==> src/rtl/arb_pkg.sv <==
// Shared constants and FSM encoding for the arbiter request controller.
package arb_pkg;

   localparam int unsigned N_CLIENTS = 3;
   localparam int unsigned LEN_W     = 4;
   localparam int unsigned OWNER_W   = 2;

   typedef enum logic [1:0] {
      ST_IDLE    = 2'd0,
      ST_BUSY    = 2'd1,
      ST_RELEASE = 2'd2
   } state_t;

endpackage

==> src/rtl/arb_req_slot.sv <==
// One client's pending slot: a pending flag and latched length behind valid/ready.
module arb_req_slot #(
   parameter int unsigned LEN_W = 4
) (
   input  logic             clk,
   input  logic             rst,
   input  logic             valid_i,
   input  logic [LEN_W-1:0] len_i,
   input  logic             clear_i,
   output logic             ready_o,
   output logic             pending_o,
   output logic             pending_d_o,
   output logic [LEN_W-1:0] len_o
);

   logic             pending_q, pending_d;
   logic             ready_q;
   logic [LEN_W-1:0] len_q, len_d;

   // Accept only into an empty slot; the owner's slot is cleared on its last beat
   always_comb begin
      pending_d = pending_q;
      len_d     = len_q;
      if (clear_i) begin
         pending_d = 1'b0;
      end else if (valid_i && !pending_q) begin
         pending_d = 1'b1;
         len_d     = len_i;
      end
   end

   // Slot registers; ready is registered from the next pending value
   always_ff @(posedge clk) begin
      if (!rst) begin
         pending_q <= 1'b0;
         len_q     <= '0;
         ready_q   <= 1'b1;
      end else begin
         pending_q <= pending_d;
         len_q     <= len_d;
         ready_q   <= ~pending_d;
      end
   end

   assign ready_o     = ready_q;
   assign pending_o   = pending_q;
   assign pending_d_o = pending_d;
   assign len_o       = len_q;

endmodule

==> src/rtl/arb_req_ctrl.sv <==
// Request controller for the 3-way arbiter: holds per-client requests, drives r,
// runs the granted client's transfer beat-by-beat and releases it afterwards.
module arb_req_ctrl #(
   parameter int unsigned N     = arb_pkg::N_CLIENTS,
   parameter int unsigned LEN_W = arb_pkg::LEN_W
) (
   input  logic               clk,
   input  logic               rst,
   input  logic [N-1:0]       req_valid,
   input  logic [N*LEN_W-1:0] req_len,
   output logic [N-1:0]       req_ready,
   output logic [N-1:0]       r,
   input  logic [N-1:0]       g,
   output logic               beat,
   output logic [1:0]         owner,
   output logic               busy,
   output logic [N-1:0]       done,
   output logic               err
);

   localparam int unsigned OWN_W = arb_pkg::OWNER_W;

   arb_pkg::state_t  state_q, state_d;
   logic [LEN_W-1:0] cnt_q, cnt_d;
   logic [OWN_W-1:0] owner_q, owner_d;
   logic             err_q, err_d;
   logic [N-1:0]     r_q, r_d;
   logic             beat_q, beat_d;
   logic [N-1:0]     done_q, done_d;

   logic [N-1:0]     pending, pend_nxt, clear_c, slot_ready;
   logic [LEN_W-1:0] slot_len [N];
   logic             g_onehot;
   logic [OWN_W-1:0] g_idx;

   // Per-client pending slots
   for (genvar i = 0; i < N; i++) begin : g_slot
      arb_req_slot #(.LEN_W(LEN_W)) u_slot (
         .clk         (clk),
         .rst         (rst),
         .valid_i     (req_valid[i]),
         .len_i       (req_len[i*LEN_W +: LEN_W]),
         .clear_i     (clear_c[i]),
         .ready_o     (slot_ready[i]),
         .pending_o   (pending[i]),
         .pending_d_o (pend_nxt[i]),
         .len_o       (slot_len[i])
      );
   end

   // Next-state logic: grant check in IDLE, beat counting in BUSY, one release cycle
   always_comb begin
      state_d  = state_q;
      cnt_d    = cnt_q;
      owner_d  = owner_q;
      err_d    = err_q;
      clear_c  = '0;
      g_onehot = (g != '0) && ((g & (g - N'(1))) == '0);
      g_idx    = '0;
      for (int unsigned i = 0; i < N; i++) begin
         if (g[i]) g_idx = OWN_W'(i);
      end

      case (state_q)
         arb_pkg::ST_IDLE: begin
            if (g != '0) begin
               if (g_onehot && pending[g_idx]) begin
                  state_d = arb_pkg::ST_BUSY;
                  owner_d = g_idx;
                  cnt_d   = (slot_len[g_idx] == '0) ? LEN_W'(1) : slot_len[g_idx];
               end else begin
                  err_d = 1'b1;
               end
            end
         end
         arb_pkg::ST_BUSY: begin
            cnt_d = cnt_q - LEN_W'(1);
            if (cnt_q == LEN_W'(1)) begin
               clear_c[owner_q] = 1'b1;
               state_d          = arb_pkg::ST_RELEASE;
            end
         end
         arb_pkg::ST_RELEASE: state_d = arb_pkg::ST_IDLE;
         default:             state_d = arb_pkg::ST_IDLE;
      endcase

      // Outputs are registered from the next-state view so they line up with the state
      r_d    = pend_nxt & {N{state_d == arb_pkg::ST_IDLE}};
      beat_d = (state_d == arb_pkg::ST_BUSY);
      done_d = (beat_d && (cnt_d == LEN_W'(1))) ? (N'(1) << owner_d) : '0;
   end

   // State and output registers
   always_ff @(posedge clk) begin
      if (!rst) begin
         state_q <= arb_pkg::ST_IDLE;
         cnt_q   <= '0;
         owner_q <= '0;
         err_q   <= 1'b0;
         r_q     <= '0;
         beat_q  <= 1'b0;
         done_q  <= '0;
      end else begin
         state_q <= state_d;
         cnt_q   <= cnt_d;
         owner_q <= owner_d;
         err_q   <= err_d;
         r_q     <= r_d;
         beat_q  <= beat_d;
         done_q  <= done_d;
      end
   end

   assign req_ready = slot_ready;
   assign r         = r_q;
   assign beat      = beat_q;
   assign busy      = beat_q;
   assign owner     = owner_q;
   assign done      = done_q;
   assign err       = err_q;

endmodule
==> config.mk <==
export PLATFORM = asap7
export DESIGN_NAME = arb_req_ctrl
export DESIGN_NICKNAME = d
export VERILOG_FILES = /design/src/rtl/arb_pkg.sv /design/src/rtl/arb_req_slot.sv /design/src/rtl/arb_req_ctrl.sv
export SDC_FILE = /design/constraint.sdc
export NUM_CORES = 1
export LEC_CHECK = 0
export BUFFER_PORTS_ARGS = -buffer_cell BUFx4_ASAP7_75t_R
export CORE_UTILIZATION = 50
export CORNER = TC
export CTS_CLUSTER_DIAMETER = 40
export CTS_CLUSTER_SIZE = 30
export DETAILED_ROUTE_END_ITERATION = 10
export GPL_ROUTABILITY_DRIVEN = 0
export PLACE_DENSITY = 0.74
export RECOVER_POWER = 100
export SETUP_SLACK_MARGIN = 15.0
export SLEW_MARGIN = 20
export SYNTH_ARGS = -nofsm -noshare
export SYNTH_HDL_FRONTEND = slang
export SYNTH_HIERARCHICAL = 1
export SYNTH_MINIMUM_KEEP_SIZE = 0
export SYNTH_SLANG_ARGS = --single-unit
==> constraint.sdc <==
# times in ps, capacitances in fF
create_clock -name clk -period 630 [get_ports clk]
set_clock_uncertainty 15 [all_clocks]
set_input_delay 31.5 -clock clk [delete_from_list [all_inputs] [get_ports clk]]
set_output_delay 31.5 -clock clk [all_outputs]
set_load 0.5 [all_outputs]
# == Yosys cells after proc, flatten, opt, wreduce, memory -nomap -nowiden ==
# Cells that the tools add are included.
# W data, S select, Z words.
# op_classes
n_addsub,2
order_cmp,4
eq_ne,4
shift,1
n_mux,28
bitwise_logic,10
reduce_logical,20
# op_table
operator,count
$mux W4,5
$mux W2,7
$mux W1,9
$bmux W4 S2,1
$eq A4 B1 Y1 const B,2
$pmux W4 S2,1
$reduce_and A2 Y1,4
$logic_and A1 B1 Y1,7
$not A1 Y1,7
$and A3 B3 Y3,2
$lt A2 B3 Y1 const B,2
$mux W3,2
$eq A2 B1 Y1 const B,2
$logic_not A2 Y1,2
$logic_not A4 Y1,1
$pmux W2 S2,1
$sub A4 B1 Y4 const B,1
$ge A3 B3 Y1 const B,1
$logic_not A1 Y1,3
$logic_not A3 Y1,1
$not A2 Y3,1
$reduce_and A3 Y1,1
$reduce_bool A3 Y1,1
$shl A1 B2 Y3 const A,1
other kinds (4),4
# word_totals
ff_bits,34
in_bits,20
output_inout_bits,14
word_cells,85

# == Depth between registers and ports, before layout ==
# Gate-level depths: netlist of run 1.
# logic_depth
depth_word,14
ltp_mapped,8
ltp_nobuf,7

# == Cells and area by module ==
# Netlist of run 1, hierarchy kept.
# by_module_without_submodules
module,n_inst,cells_each,area_each_um2,seq_area_each_um2
arb_req_ctrl,1,118,14.099,4.374
arb_req_slot,3,27,3.630,1.750

# == Worst setup path before layout of run 1 ==
# OpenSTA, ideal clock, no wires.
# synth_path
path_type,flip-flop to flip-flop
from,register g_slot[2].u_slot.pending_q
to,"register done_q[0], in the netlist done[0]"
setup_time_ps,20.5
t_arrival_ps,252.8
required_time_ps,594.5
slack_ps,341.7
stages_incl_launch_ff,7
n_path_buf,0
period_less_slack_ps,288.3
path_cell_list,DFFHQNx1 > INVx4 > AND4x2 > OA31x2 > OA21x2 > AND2x4 > AND5x2
# synth_between
elab_chain_cells,9
elab_cells_between_ends,17
cone_classes,eq/ne: 2; shift: 1; mux: 11; reduce/logical: 3
# synth_rtl
item,line,text
from (decl),arb_req_slot.sv:16,"logic pending_q, pending_d;"
from (signal assigned),arb_req_slot.sv:39,pending_q <= pending_d;
$bmux W1 S2 *,arb_req_ctrl.sv:67,if (g_onehot && pending[g_idx]) begin
$mux W1 (not written as such) *,arb_req_ctrl.sv:67,
$logic_and A1 B1 Y1 *,arb_req_ctrl.sv:67,
$mux W4 or $mux W2 (tied branches),arb_req_ctrl.sv:67,
$mux W4 or $mux W2 (tied branches),arb_req_ctrl.sv:66,if (g != '0) begin
$pmux W4 S2 or $pmux W2 S2 (tied branches),arb_req_ctrl.sv:64,case (state_q)
$eq A4 B1 Y1 or $eq A2 B1 Y1 (tied branches),"arb_req_ctrl.sv:90, arb_req_ctrl.sv:89",
$logic_and A1 B1 Y1,arb_req_ctrl.sv:90,done_d = (beat_d && (cnt_d == LEN_W'(1))) ? (N'(1) << owner_d) : '0;
$reduce_and A2 Y1 (no source line),--,
to (signal assigned),arb_req_ctrl.sv:110,done_q <= done_d;
to (decl),arb_req_ctrl.sv:29,"logic [N-1:0] done_q, done_d;"
# Every way passes the cells marked *; elsewhere a longest branch is shown, timed or not. The select of a mux whose other input is x is not followed.
# A chain may end at the register's enable or synchronous reset.

# == Final worst setup path of run 1 ==
# layout_path
from,register g_slot[1].u_slot.pending_q
to,"register done_q[0], in the netlist done[0]"
# layout_between
elab_chain_cells,9
elab_cells_between_ends,17
cone_classes,eq/ne: 2; shift: 1; mux: 11; reduce/logical: 3
# layout_rtl
item,line
from (decl),arb_req_slot.sv:16
from (signal assigned),arb_req_slot.sv:39
$bmux W1 S2 *,arb_req_ctrl.sv:67
$mux W1 (not written as such) *,arb_req_ctrl.sv:67
$logic_and A1 B1 Y1 *,arb_req_ctrl.sv:67
$mux W4 or $mux W2 (tied branches),arb_req_ctrl.sv:67
$mux W4 or $mux W2 (tied branches),arb_req_ctrl.sv:66
$pmux W4 S2 or $pmux W2 S2 (tied branches),arb_req_ctrl.sv:64
$eq A4 B1 Y1 or $eq A2 B1 Y1 (tied branches),"arb_req_ctrl.sv:90, arb_req_ctrl.sv:89"
$logic_and A1 B1 Y1,arb_req_ctrl.sv:90
$reduce_and A2 Y1 (no source line),--
# Marked as above.

==> results.py, run 1 <==
metrics = {
    "status": {
        "outcome": "finished, final reports clean",
    },
    "setup_path": {
        "slowest_stage": "DFFHQNx1",
        "r2r_cells": 6,
        "cp_max_fo": 7,
        "cpPeakStageDelay_ps": 59,
        "crit_required_ps": 654,
        "arrival_ps": 331,
        "worst_r2r_endpoint": "done[0]$_SDFF_PP0_",
        "r2r_setup_slack_ps": 323,
        "crit_type": "register to register",
        "path_buf_inv": 1,
        "worstSetupStartpointType": "register",
        "r2r-start": "g_slot[1].u_slot/pending_o$_SDFF_PN0_",
        "end_kind": "register",
        "path_cells": "INVx1 -> AND4x1 -> OA31x2 -> OA21x2 -> AND2x4 -> AND5x1",
        "cp_top_family": "simple AND/OR/NAND/NOR gates",
    },
    "cts": {
        "cts_made_buffers": 5,
        "cts_resized": 0,
        "cts_buffer_depth": 2,
        "ctsRootBufferMaster": "BUFx2",
        "htreeDepth": 2,
        "clock-sinks": 33,
        "path_clk_slew_ps": 30,
        "cts_tree": "built",
        "clock_latency_ps": 51,
    },
    "sta": {
        "finalCritPeriodShare_pct": 48.7,
        "drv_slew": 0,
        "min_period_ps": 307,
        "tightest_slew_ps": 71.1,
        "setup_tns_ps": 0,
        "holdWs_ps": 12.1,
        "rsz0062_at_grt": "no",
        "final-setup-viol-count": 0,
        "finalHoldViolCount": 0,
        "setup_ws_ps": 323,
        "relSlewSlack_pct": 77.8,
        "fmax_ghz": 3.26,
    },
    "placement": {
        "dp.cells": 276,
        "hpwlAfterDp_um": 351,
        "port_buffers": 33,
        "pre_cts_slack_ps": 330,
    },
    "die": {
        "die_h_um": 9.07,
        "die_w_um": 9.07,
        "pin_count": 34,
        "start_util_pct": 52.7,
        "std_cell_rows": 25,
        "core_um2": 47.4,
        "die_area_um2": 82.2,
    },
    "yosys": {
        "avgSynthCellArea_um2": 0.126,
        "yosysTopAreaCell": "DFFHQNx1",
        "postSynthCellCount": 199,
        "ys_seq_area_share_pct": 38.5,
        "syn-num-nets": 219,
        "netlist_area_um2": 25.0,
        "synth_most_common_cell": "INVx1",
        "ys.flop_type": "DFFHQNx1",
        "synth.distinct_cells": 33,
        "synth_area_leaders": "DFFHQNx1 (39%), OA211x2 (7.0%), INVx1 (6.0%), AND3x1 (5.6%), OR4x1 (4.9%)",
        "synth_common_cells": "INVx1 (34), DFFHQNx1 (33), AND3x1 (16)",
        "synthArstFlopShare_pct": 0,
        "synth_warnings": 35,
        "synth_seq_cells": 33,
        "synth_top_area_share_pct": 38.5,
    },
    "grt": {
        "grt_pass1_wl_um": 750,
        "grt_usage_pct": 7.45,
        "overflow": 0,
        "grt_max_degree": 26,
        "first_global_vias": 1685,
    },
    "pwr": {
        "p_sw_mw": 0.0385,
        "ir_drop_v": 0.000877,
        "pwr_density_cell_nw_per_um2": 4600,
        "p_seq_share_pct": 51.2,
        "clkPwrFrac_pct": 23.6,
        "swShare_pct": 28.1,
        "intPower_mw": 0.0988,
        "power.leakage_nw": 26.6,
        "finalPower_mw": 0.137,
        "combPwrFrac_pct": 25.2,
    },
    "layout": {
        "area_growth_pct": 19.4,
        "stdcell_count": 287,
        "nets": 257,
        "n_antenna_cell": 0,
        "final.fill_count": 267,
        "drive_gt1_share_pct": 42.2,
    },
    "route": {
        "wl_m2_um": 182,
        "via_per_inst": 6.33,
        "vias": 1816,
        "detail_route.wirelength_um": 453,
        "drt_first_pass_iters": 3,
        "drc_errors": 0,
        "wl_m4_um": 39,
        "avgRoutedWirePerCell_um": 1.58,
        "m3_length_um": 211,
        "drt_iter0_markers": 18,
        "antenna_left": 0,
    },
    "run": {
        "drv_cap": 0,
    },
    "worst_hold_path": {
        "min_to": "g_slot[1].u_slot/ready_o$_SDFF_PN1_",
        "whs_path_depth": 3,
        "min-delay-start": "rst",
        "hp-class": "input pin to register",
    },
}
## timing repair
action                                 in CTS  in global routing
endpoints found under the hold margin       1                  3
hold buffers                                1                  3
setup buffers                               0                  0
## worst min-delay path: stages
cell and delay (ps):
BUFx2 13, BUFx4 38, NAND2x2 12
## worst max path at each step
stage,from,endpoint,cells after the start
after floorplan,g_slot[2].u_slot/pending_o$_SDFF_PN0_,done[0]$_SDFF_PP0_,6
after detailed placement,g_slot[2].u_slot/pending_o$_SDFF_PN0_,done[0]$_SDFF_PP0_,6
after CTS,cnt_q[0]$_SDFF_PN0_,g_slot[1].u_slot/len_o[3]$_SDFFE_PN0P_,7
final,g_slot[1].u_slot/pending_o$_SDFF_PN0_,done[0]$_SDFF_PP0_,6
after global placement,g_slot[2].u_slot/pending_o$_SDFF_PN0_,done[0]$_SDFF_PP0_,6
after global routing,g_slot[1].u_slot/pending_o$_SDFF_PN0_,done[0]$_SDFF_PP0_,6
## metrics by stage
step	utilization, %	area, um^2
after detailed placement	61.7	29.2
after floorplan	-	25.0
after global placement	61.7	29.2
after CTS	63.0	29.9
final	63.0	29.8
after global routing	63.0	29.8
## flip-flops by register name, indices dropped and copies added (netlist names)
name / flops
cnt_q: 4
done: 3
err: 1
g_slot.u_slot/len_o: 12
g_slot.u_slot/pending_o: 3
g_slot.u_slot/ready_o: 3
owner: 2
r: 3
state_q: 2
## power by group through the flow
| stage | logic, mW | clock network (mW) | registers, mW |
|---|---|---|---|
| 2_1_floorplan | 0.0262 | 0 | 0.0723 |
| 3_3_place_gp | 0.0344 | 0 | 0.0729 |
| 3_5_place_dp | 0.0344 | 0 | 0.0730 |
| 4_1_cts | 0.0347 | 0.0328 | 0.0704 |
| 5_1_grt | 0.0362 | 0.0351 | 0.0705 |
| 6_report | 0.0346 | 0.0325 | 0.0703 |
## layout by cell type, fill, tap and decap left out, types with 2 or more instances in the layout
cell type  count
AOI211x1       2
OR3x1          5
DFFHQNx1      33
OR4x1         12
NOR3x1         3
AND4x2         4
AO21x1         9
INVx4          2
INVx2          5
AND2x2         9
OA211x2       15
AND4x1         5
AND2x4         4
AO22x1         2
AND3x1        16
BUFx4         33
NOR2x1         5
NAND2x2        3
OA21x2         8
INVx1         36
NAND2x1        4
BUFx2         10
## kinds of logic (layout without fill, tap and decap cells)
group	count (synthesis)	count (layout)	synth area share, %
and+or+nand+nor	74	74	31.0
buffers and inverters	50	88	11.1
AOI/OAI and AO/OA	42	42	19.4
DFF	33	33	38.5
## layer usage
metal	GRT usage, %	share of wire, %	vias to the layer above
M1	-	-	757
M7	0	0	-
M5	2.87	4.2	0
M2	16.6	40	942
M3	14.0	47	91
M6	0	0	0
M4	2.95	8.6	26
## layout make-up
| cell class | count | area (um^2) | share of cell area [%] |
|---|---|---|---|
| clock buffers | 7 | 0.554 | 1.86 |
| inverters | 44 | 2.14 | 7.18 |
| repair buffers | 37 | 3.66 | 12.3 |
| flip-flops and latches | 33 | 9.62 | 32.2 |
| well taps | 50 | 1.46 | 4.89 |
| multi-input cells | 116 | 12.4 | 41.6 |
Power figures use the tool's default switching activity.
==> run 2: changes to the inputs <==
--- a/config.mk
+++ b/config.mk
@@ -12,7 +12,7 @@
 export CTS_CLUSTER_SIZE = 30
 export DETAILED_ROUTE_END_ITERATION = 10
 export GPL_ROUTABILITY_DRIVEN = 0
-export PLACE_DENSITY = 0.74
+export PLACE_DENSITY = 0.76
 export RECOVER_POWER = 100
 export SETUP_SLACK_MARGIN = 15.0
 export SLEW_MARGIN = 20
==> constraint.sdc (replaced) <==
# times in ps, capacitances in fF
create_clock -name clk -period 250 [get_ports clk]
set_clock_uncertainty 15 [all_clocks]
set_input_delay 12.5 -clock clk [delete_from_list [all_inputs] [get_ports clk]]
set_output_delay 12.5 -clock clk [all_outputs]
set_load 0.5 [all_outputs]
==> run 2 against run 1 <==
The flow now finishes with violations (negative setup slack). Register-to-register slack got worse by 350 ps. First-iteration DRC count increased by 50%. Largest cell class unchanged. Critical path depth is the same. Non-clock buffer count grew 40. Largest power group unchanged. Combinational power rose to 3.4 times the previous value. Sequential share of layout area shrank 4.3 points. Final area rose by 15%. Highest routed layer unchanged. Count of clock-buffer cells in the layout stayed put. Power rose to 2.7 times the previous value. Maximum frequency increased by 11%. Final cell count grew 14%. Die area stayed put. Critical path type unchanged.
==> results.py, run 2 (synthesized netlist as in run 1, its figures left out) <==
metrics = {
    "sta": {
        "fmax_ghz": 3.61,
        "rsz0062_at_grt": "yes",
        "drv_slew": 0,
        "holdWs_ps": 2.68,
        "setup_ws_ps": -27.2,
        "finalHoldViolCount": 0,
        "min_period_ps": 277,
        "tightest_slew_ps": 70.1,
        "finalCritPeriodShare_pct": 111,
        "final-setup-viol-count": 28,
        "relSlewSlack_pct": 78.1,
        "setup_tns_ps": -374,
    },
    "layout": {
        "final_cell_mix": "INVx1 (34), DFFHQNx1 (33), BUFx4 (33), BUFx3 (31), BUFx2 (16)",
        "area_growth_pct": 37.9,
        "drive_gt1_share_pct": 55.6,
        "largest_reg_flops": 12,
        "n_antenna_cell": 0,
        "final.fill_count": 251,
        "mostFrequentLayoutCell": "INVx1",
        "final_cell_area_um2": 34.5,
        "nets": 297,
    },
    "setup_path": {
        "cp_max_fo": 5,
        "cpPeakStageDelay_ps": 68,
        "crit_required_ps": 273,
        "crit_type": "register to register",
        "cp_top_family": "simple AND/OR/NAND/NOR gates",
        "slowest_stage": "DFFHQNx1",
        "worstSetupStartpointType": "register",
        "path_cells": "INVx4 -> AND4x2 -> OA31x2 -> OA22x2 -> AND3x1 -> AND4x2",
        "path_buf_inv": 1,
        "end_kind": "register",
        "arrival_ps": 301,
        "crit_top_cell": "AND4x2",
    },
    "cts": {
        "cts_tree": "built",
        "cts_buffer_depth": 2,
        "clock_latency_ps": 51,
        "ctsRootBufferMaster": "BUFx2",
        "cts_made_buffers": 5,
        "path_clk_slew_ps": 31,
        "htreeDepth": 2,
        "clock-sinks": 33,
    },
    "die": {
        "pin_count": 34,
        "die_w_um": 9.07,
        "die_h_um": 9.07,
        "start_util_pct": 52.7,
        "std_cell_rows": 25,
        "core_um2": 47.4,
        "die_area_um2": 82.2,
    },
    "route": {
        "detail_route.wirelength_um": 500,
        "via_per_inst": 6.16,
        "drt_first_pass_iters": 2,
        "top_layer": "M5",
        "vias": 2013,
        "drc_errors": 0,
        "m3_length_um": 248,
        "wl_m2_um": 190,
        "avgRoutedWirePerCell_um": 1.53,
        "drt_iter0_markers": 27,
        "wl_m4_um": 33,
        "antenna_left": 0,
    },
    "run": {
        "drv_cap": 0,
    },
    "grt": {
        "grt_usage_pct": 8.05,
        "overflow": 0,
        "first_global_vias": 1934,
        "grt_max_degree": 25,
        "grt_pass1_wl_um": 821,
    },
    "pwr": {
        "ir_drop_v": 0.00240,
        "pwr_density_cell_nw_per_um2": 10800,
        "power.leakage_nw": 34.0,
        "finalPower_mw": 0.374,
    },
    "placement": {
        "hpwlAfterDp_um": 397,
        "port_buffers": 33,
        "place_area_um2": 32.2,
    },
    "worst_hold_path": {
        "hp-class": "input pin to register",
    },
    "status": {
        "violations": "negative setup slack",
        "outcome": "finished with violations",
    },
}
-- run 2: power breakdown --
part	internal [mW]	switching [mW]	total (mW)
clock network	0.0316	0.0498	0.0815
registers	0.170	0.00515	0.175
logic	0.0688	0.0487	0.118
-- run 2: routing by layer --
metal	vias up	global-route usage (%)
M7	-	0
M6	0	0
M5	0	3.41
M4	30	2.74
M3	85	16.8
M2	1061	16.1
M1	837	-
-- run 2: path summary, 6_finish.rpt --
path | startpoint | to | slack (ps) | cells after the start
setup / recovery | g_slot[2].u_slot/pending_o$_SDFF_PN0_ | done[2]$_SDFF_PN0_ | -27 | 6
hold / removal | req_len[6] | g_slot[1].u_slot/len_o[2]$_SDFFE_PN0P_ | 3 | 3
setup reg to reg | g_slot[2].u_slot/pending_o$_SDFF_PN0_ | done[2]$_SDFF_PN0_ | -27 | 6
hold reg to reg | err$_SDFFE_PN0P_ | err$_SDFFE_PN0P_ | 53 | 2
-- run 2: what timing repair did --
action / CTS / global route
gates resized for setup: 5 / 7
pin swaps: 6 / 5
endpoints found under the hold margin: 10 / 2
endpoints found under the setup margin: 30 / 30
hold buffers: 6 / 2
cloned: 0 / 0
setup buffers: 2 / 5
-- run 2: worst min-delay path, stage by stage --
cell and delay, ps:
BUFx4 19, OR4x1 14, OA211x2 22
-- run 2: cell type report --
cell class	count	area, um^2	area share, %
clock buffers	7	0.554	1.61
inverters	44	2.20	6.39
multi-input cells	116	13.4	38.8
flip-flops and latches	33	9.62	27.9
well taps	50	1.46	4.23
repair buffers	77	7.25	21.0
-- run 2: metrics by stage --
step	std cells	utilization, %	setup WS [ps]
final	327	72.7	-27.2
after global routing	327	72.7	-31.3
after CTS	321	70.9	-28.3
after detailed placement	306	67.9	-29.5
after global placement	306	67.9	-27.5
after floorplan	199	-	-28.7
==> run 3: changes to the inputs <==
--- a/config.mk
+++ b/config.mk
@@ -9,11 +9,11 @@
 export CORE_UTILIZATION = 50
 export CORNER = TC
 export CTS_CLUSTER_DIAMETER = 40
-export CTS_CLUSTER_SIZE = 30
+export CTS_CLUSTER_SIZE = 14
 export DETAILED_ROUTE_END_ITERATION = 10
 export GPL_ROUTABILITY_DRIVEN = 0
 export PLACE_DENSITY = 0.76
-export RECOVER_POWER = 100
+export RECOVER_POWER = 25
 export SETUP_SLACK_MARGIN = 15.0
 export SLEW_MARGIN = 20
 export SYNTH_ARGS = -nofsm -noshare
==> run 3 against run 2 <==
Wire length unchanged. Power up 0.10%. Global-route usage unchanged. The flow still finishes with violations (negative setup slack). Largest cell class unchanged. Final area is 0.13% higher. Largest power group unchanged. Highest routed layer unchanged. Die area unchanged. Clock power barely moved.
==> results.py, run 3 (synthesized netlist as in run 1, its figures left out) <==
metrics = {
    "worst_hold_path": {
        "whs_path_depth": 3,
        "min_to": "g_slot[1].u_slot/len_o[2]$_SDFFE_PN0P_",
        "min-delay-start": "req_len[6]",
        "hp-class": "input pin to register",
    },
    "grt": {
        "overflow": 0,
        "grt_max_degree": 25,
        "grt_pass1_wl_um": 821,
        "grt_usage_pct": 8.05,
        "first_global_vias": 1934,
    },
    "setup_path": {
        "crit_top_cell": "AND4x2",
        "cp_top_family": "simple AND/OR/NAND/NOR gates",
        "slowest_stage": "DFFHQNx1",
        "crit_type": "register to register",
        "end_kind": "register",
        "cpPeakStageDelay_ps": 68,
        "path_cells": "INVx4 -> AND4x2 -> OA31x2 -> OA22x2 -> AND3x1 -> AND4x2",
        "r2r-start": "g_slot[2].u_slot/pending_o$_SDFF_PN0_",
        "path_buf_inv": 1,
        "crit_required_ps": 273,
        "r2r_setup_slack_ps": -27,
        "worstSetupStartpointType": "register",
        "arrival_ps": 301,
        "worst_r2r_endpoint": "done[2]$_SDFF_PN0_",
        "r2r_cells": 6,
        "cp_max_fo": 5,
    },
    "layout": {
        "fin_util_pct": 72.8,
        "nets": 297,
        "regArea_um2": 9.62,
        "final.fill_count": 248,
        "largest_reg_flops": 12,
        "n_antenna_cell": 0,
        "final_cell_mix": "INVx1 (33), DFFHQNx1 (33), BUFx4 (33), BUFx3 (33), OA211x2 (15)",
        "multi_input_area_um2": 13.4,
        "drive_gt1_share_pct": 56.0,
        "area_growth_pct": 38.0,
        "stdcell_count": 327,
    },
    "sta": {
        "holdWs_ps": 2.68,
        "drv_slew": 0,
        "final-setup-viol-count": 28,
        "tightest_slew_ps": 70.1,
        "rsz0062_at_grt": "yes",
        "finalCritPeriodShare_pct": 111,
        "min_period_ps": 277,
        "finalHoldViolCount": 0,
        "relSlewSlack_pct": 78.1,
        "setup_ws_ps": -27.2,
        "fmax_ghz": 3.61,
    },
    "placement": {
        "port_buffers": 33,
        "pre_cts_slack_ps": -29.5,
        "dp.cells": 306,
        "hpwlAfterDp_um": 397,
    },
    "pwr": {
        "p_sw_mw": 0.104,
        "power.leakage_nw": 34.2,
        "swShare_pct": 27.7,
        "combPwrFrac_pct": 31.5,
        "p_seq_share_pct": 46.7,
        "clkPwrFrac_pct": 21.8,
        "finalPower_mw": 0.374,
        "pwr_density_cell_nw_per_um2": 10800,
        "ir_drop_v": 0.00241,
        "intPower_mw": 0.270,
    },
    "status": {
        "violations": "negative setup slack",
        "outcome": "finished with violations",
    },
    "cts": {
        "ctsRootBufferMaster": "BUFx2",
        "clock-sinks": 33,
        "cts_buffer_depth": 2,
        "cts_made_buffers": 5,
        "path_clk_slew_ps": 31,
        "clock_latency_ps": 51,
        "htreeDepth": 2,
        "cts_tree": "built",
    },
    "route": {
        "via_per_inst": 6.16,
        "drc_errors": 0,
        "drt_iter0_markers": 27,
        "drt_first_pass_iters": 2,
        "avgRoutedWirePerCell_um": 1.53,
        "antenna_left": 0,
        "detail_route.wirelength_um": 500,
        "vias": 2013,
    },
    "die": {
        "die_area_um2": 82.2,
        "die_h_um": 9.07,
        "die_w_um": 9.07,
        "pin_count": 34,
        "std_cell_rows": 25,
        "start_util_pct": 52.7,
        "core_um2": 47.4,
    },
    "run": {
        "drv_cap": 0,
    },
}
run 3: changes by cell type in the layout (fill, tap and decap cells not counted):
| cell | delta |
|---|---|
| BUFx2 | -2 |
| BUFx3 | +2 |
| INVx1 | -1 |
| INVx2 | +1 |
run 3: area by class of cell:
cell class	count	area share (%)
Tap cell	50	4.23
Sequential cell	33	27.9
Timing Repair Buffer	77	21.1
Inverter	44	6.42
Multi-Input combinational cell	116	38.8
Clock buffer	7	1.61
run 3: worst max path at each step:
stage,start,end,slack [ps],depth (start not counted)
global route,g_slot[1].u_slot/pending_o$_SDFF_PN0_,done[2]$_SDFF_PN0_,-31,6
CTS,g_slot[2].u_slot/pending_o$_SDFF_PN0_,done[2]$_SDFF_PN0_,-28,6
floorplan,g_slot[2].u_slot/pending_o$_SDFF_PN0_,done[2]$_SDFF_PN0_,-29,6
global placement,g_slot[1].u_slot/pending_o$_SDFF_PN0_,done[2]$_SDFF_PN0_,-28,6
finish,g_slot[2].u_slot/pending_o$_SDFF_PN0_,done[2]$_SDFF_PN0_,-27,6
detailed placement,g_slot[1].u_slot/pending_o$_SDFF_PN0_,done[2]$_SDFF_PN0_,-30,6
run 3: routing by layer:
layer  part of all wire (%)  wire (um)  up-vias  track usage [%]
M7                        0          0        -                0
M6                        0          0        0                0
M5                      5.6         28        0             3.41
M4                      6.6         33       30             2.74
M3                       50        248       83             16.8
M2                       38        190     1063             16.1
M1                        -          -      837                -
run 3: per-stage QoR:
| stage | area, um^2 | TNS, ps |
|---|---|---|
| 2_1_floorplan | 25.3 | -546 |
| 3_3_place_gp | 32.2 | -346 |
| 3_5_place_dp | 32.2 | -378 |
| 4_1_cts | 33.6 | -369 |
| 5_1_grt | 34.5 | -532 |
| 6_report | 34.5 | -372 |
run 3: worst reg2reg max path, stage by stage, from the launching register on:
cell	delay [ps]
DFFHQNx1	68
INVx4	12
AND4x2	42
OA31x2	39
OA22x2	30
AND3x1	25
AND4x2	34
run 3: timing repair:
item,CTS,global route
endpoints found under the setup margin,30,30
pin swaps,6,5
setup buffers,2,5
endpoints found under the hold margin,10,2
hold buffers,6,2
gates resized for setup,5,7
run 3: power by group through the flow:
stage / Sequential, mW / Clock [mW] / Combinational [mW]
2_1_floorplan: 0.182 / 0 / 0.0673
3_3_place_gp: 0.181 / 0 / 0.106
3_5_place_dp: 0.181 / 0 / 0.107
6_report: 0.175 / 0.0815 / 0.118
5_1_grt: 0.175 / 0.0865 / 0.122
4_1_cts: 0.175 / 0.0816 / 0.112
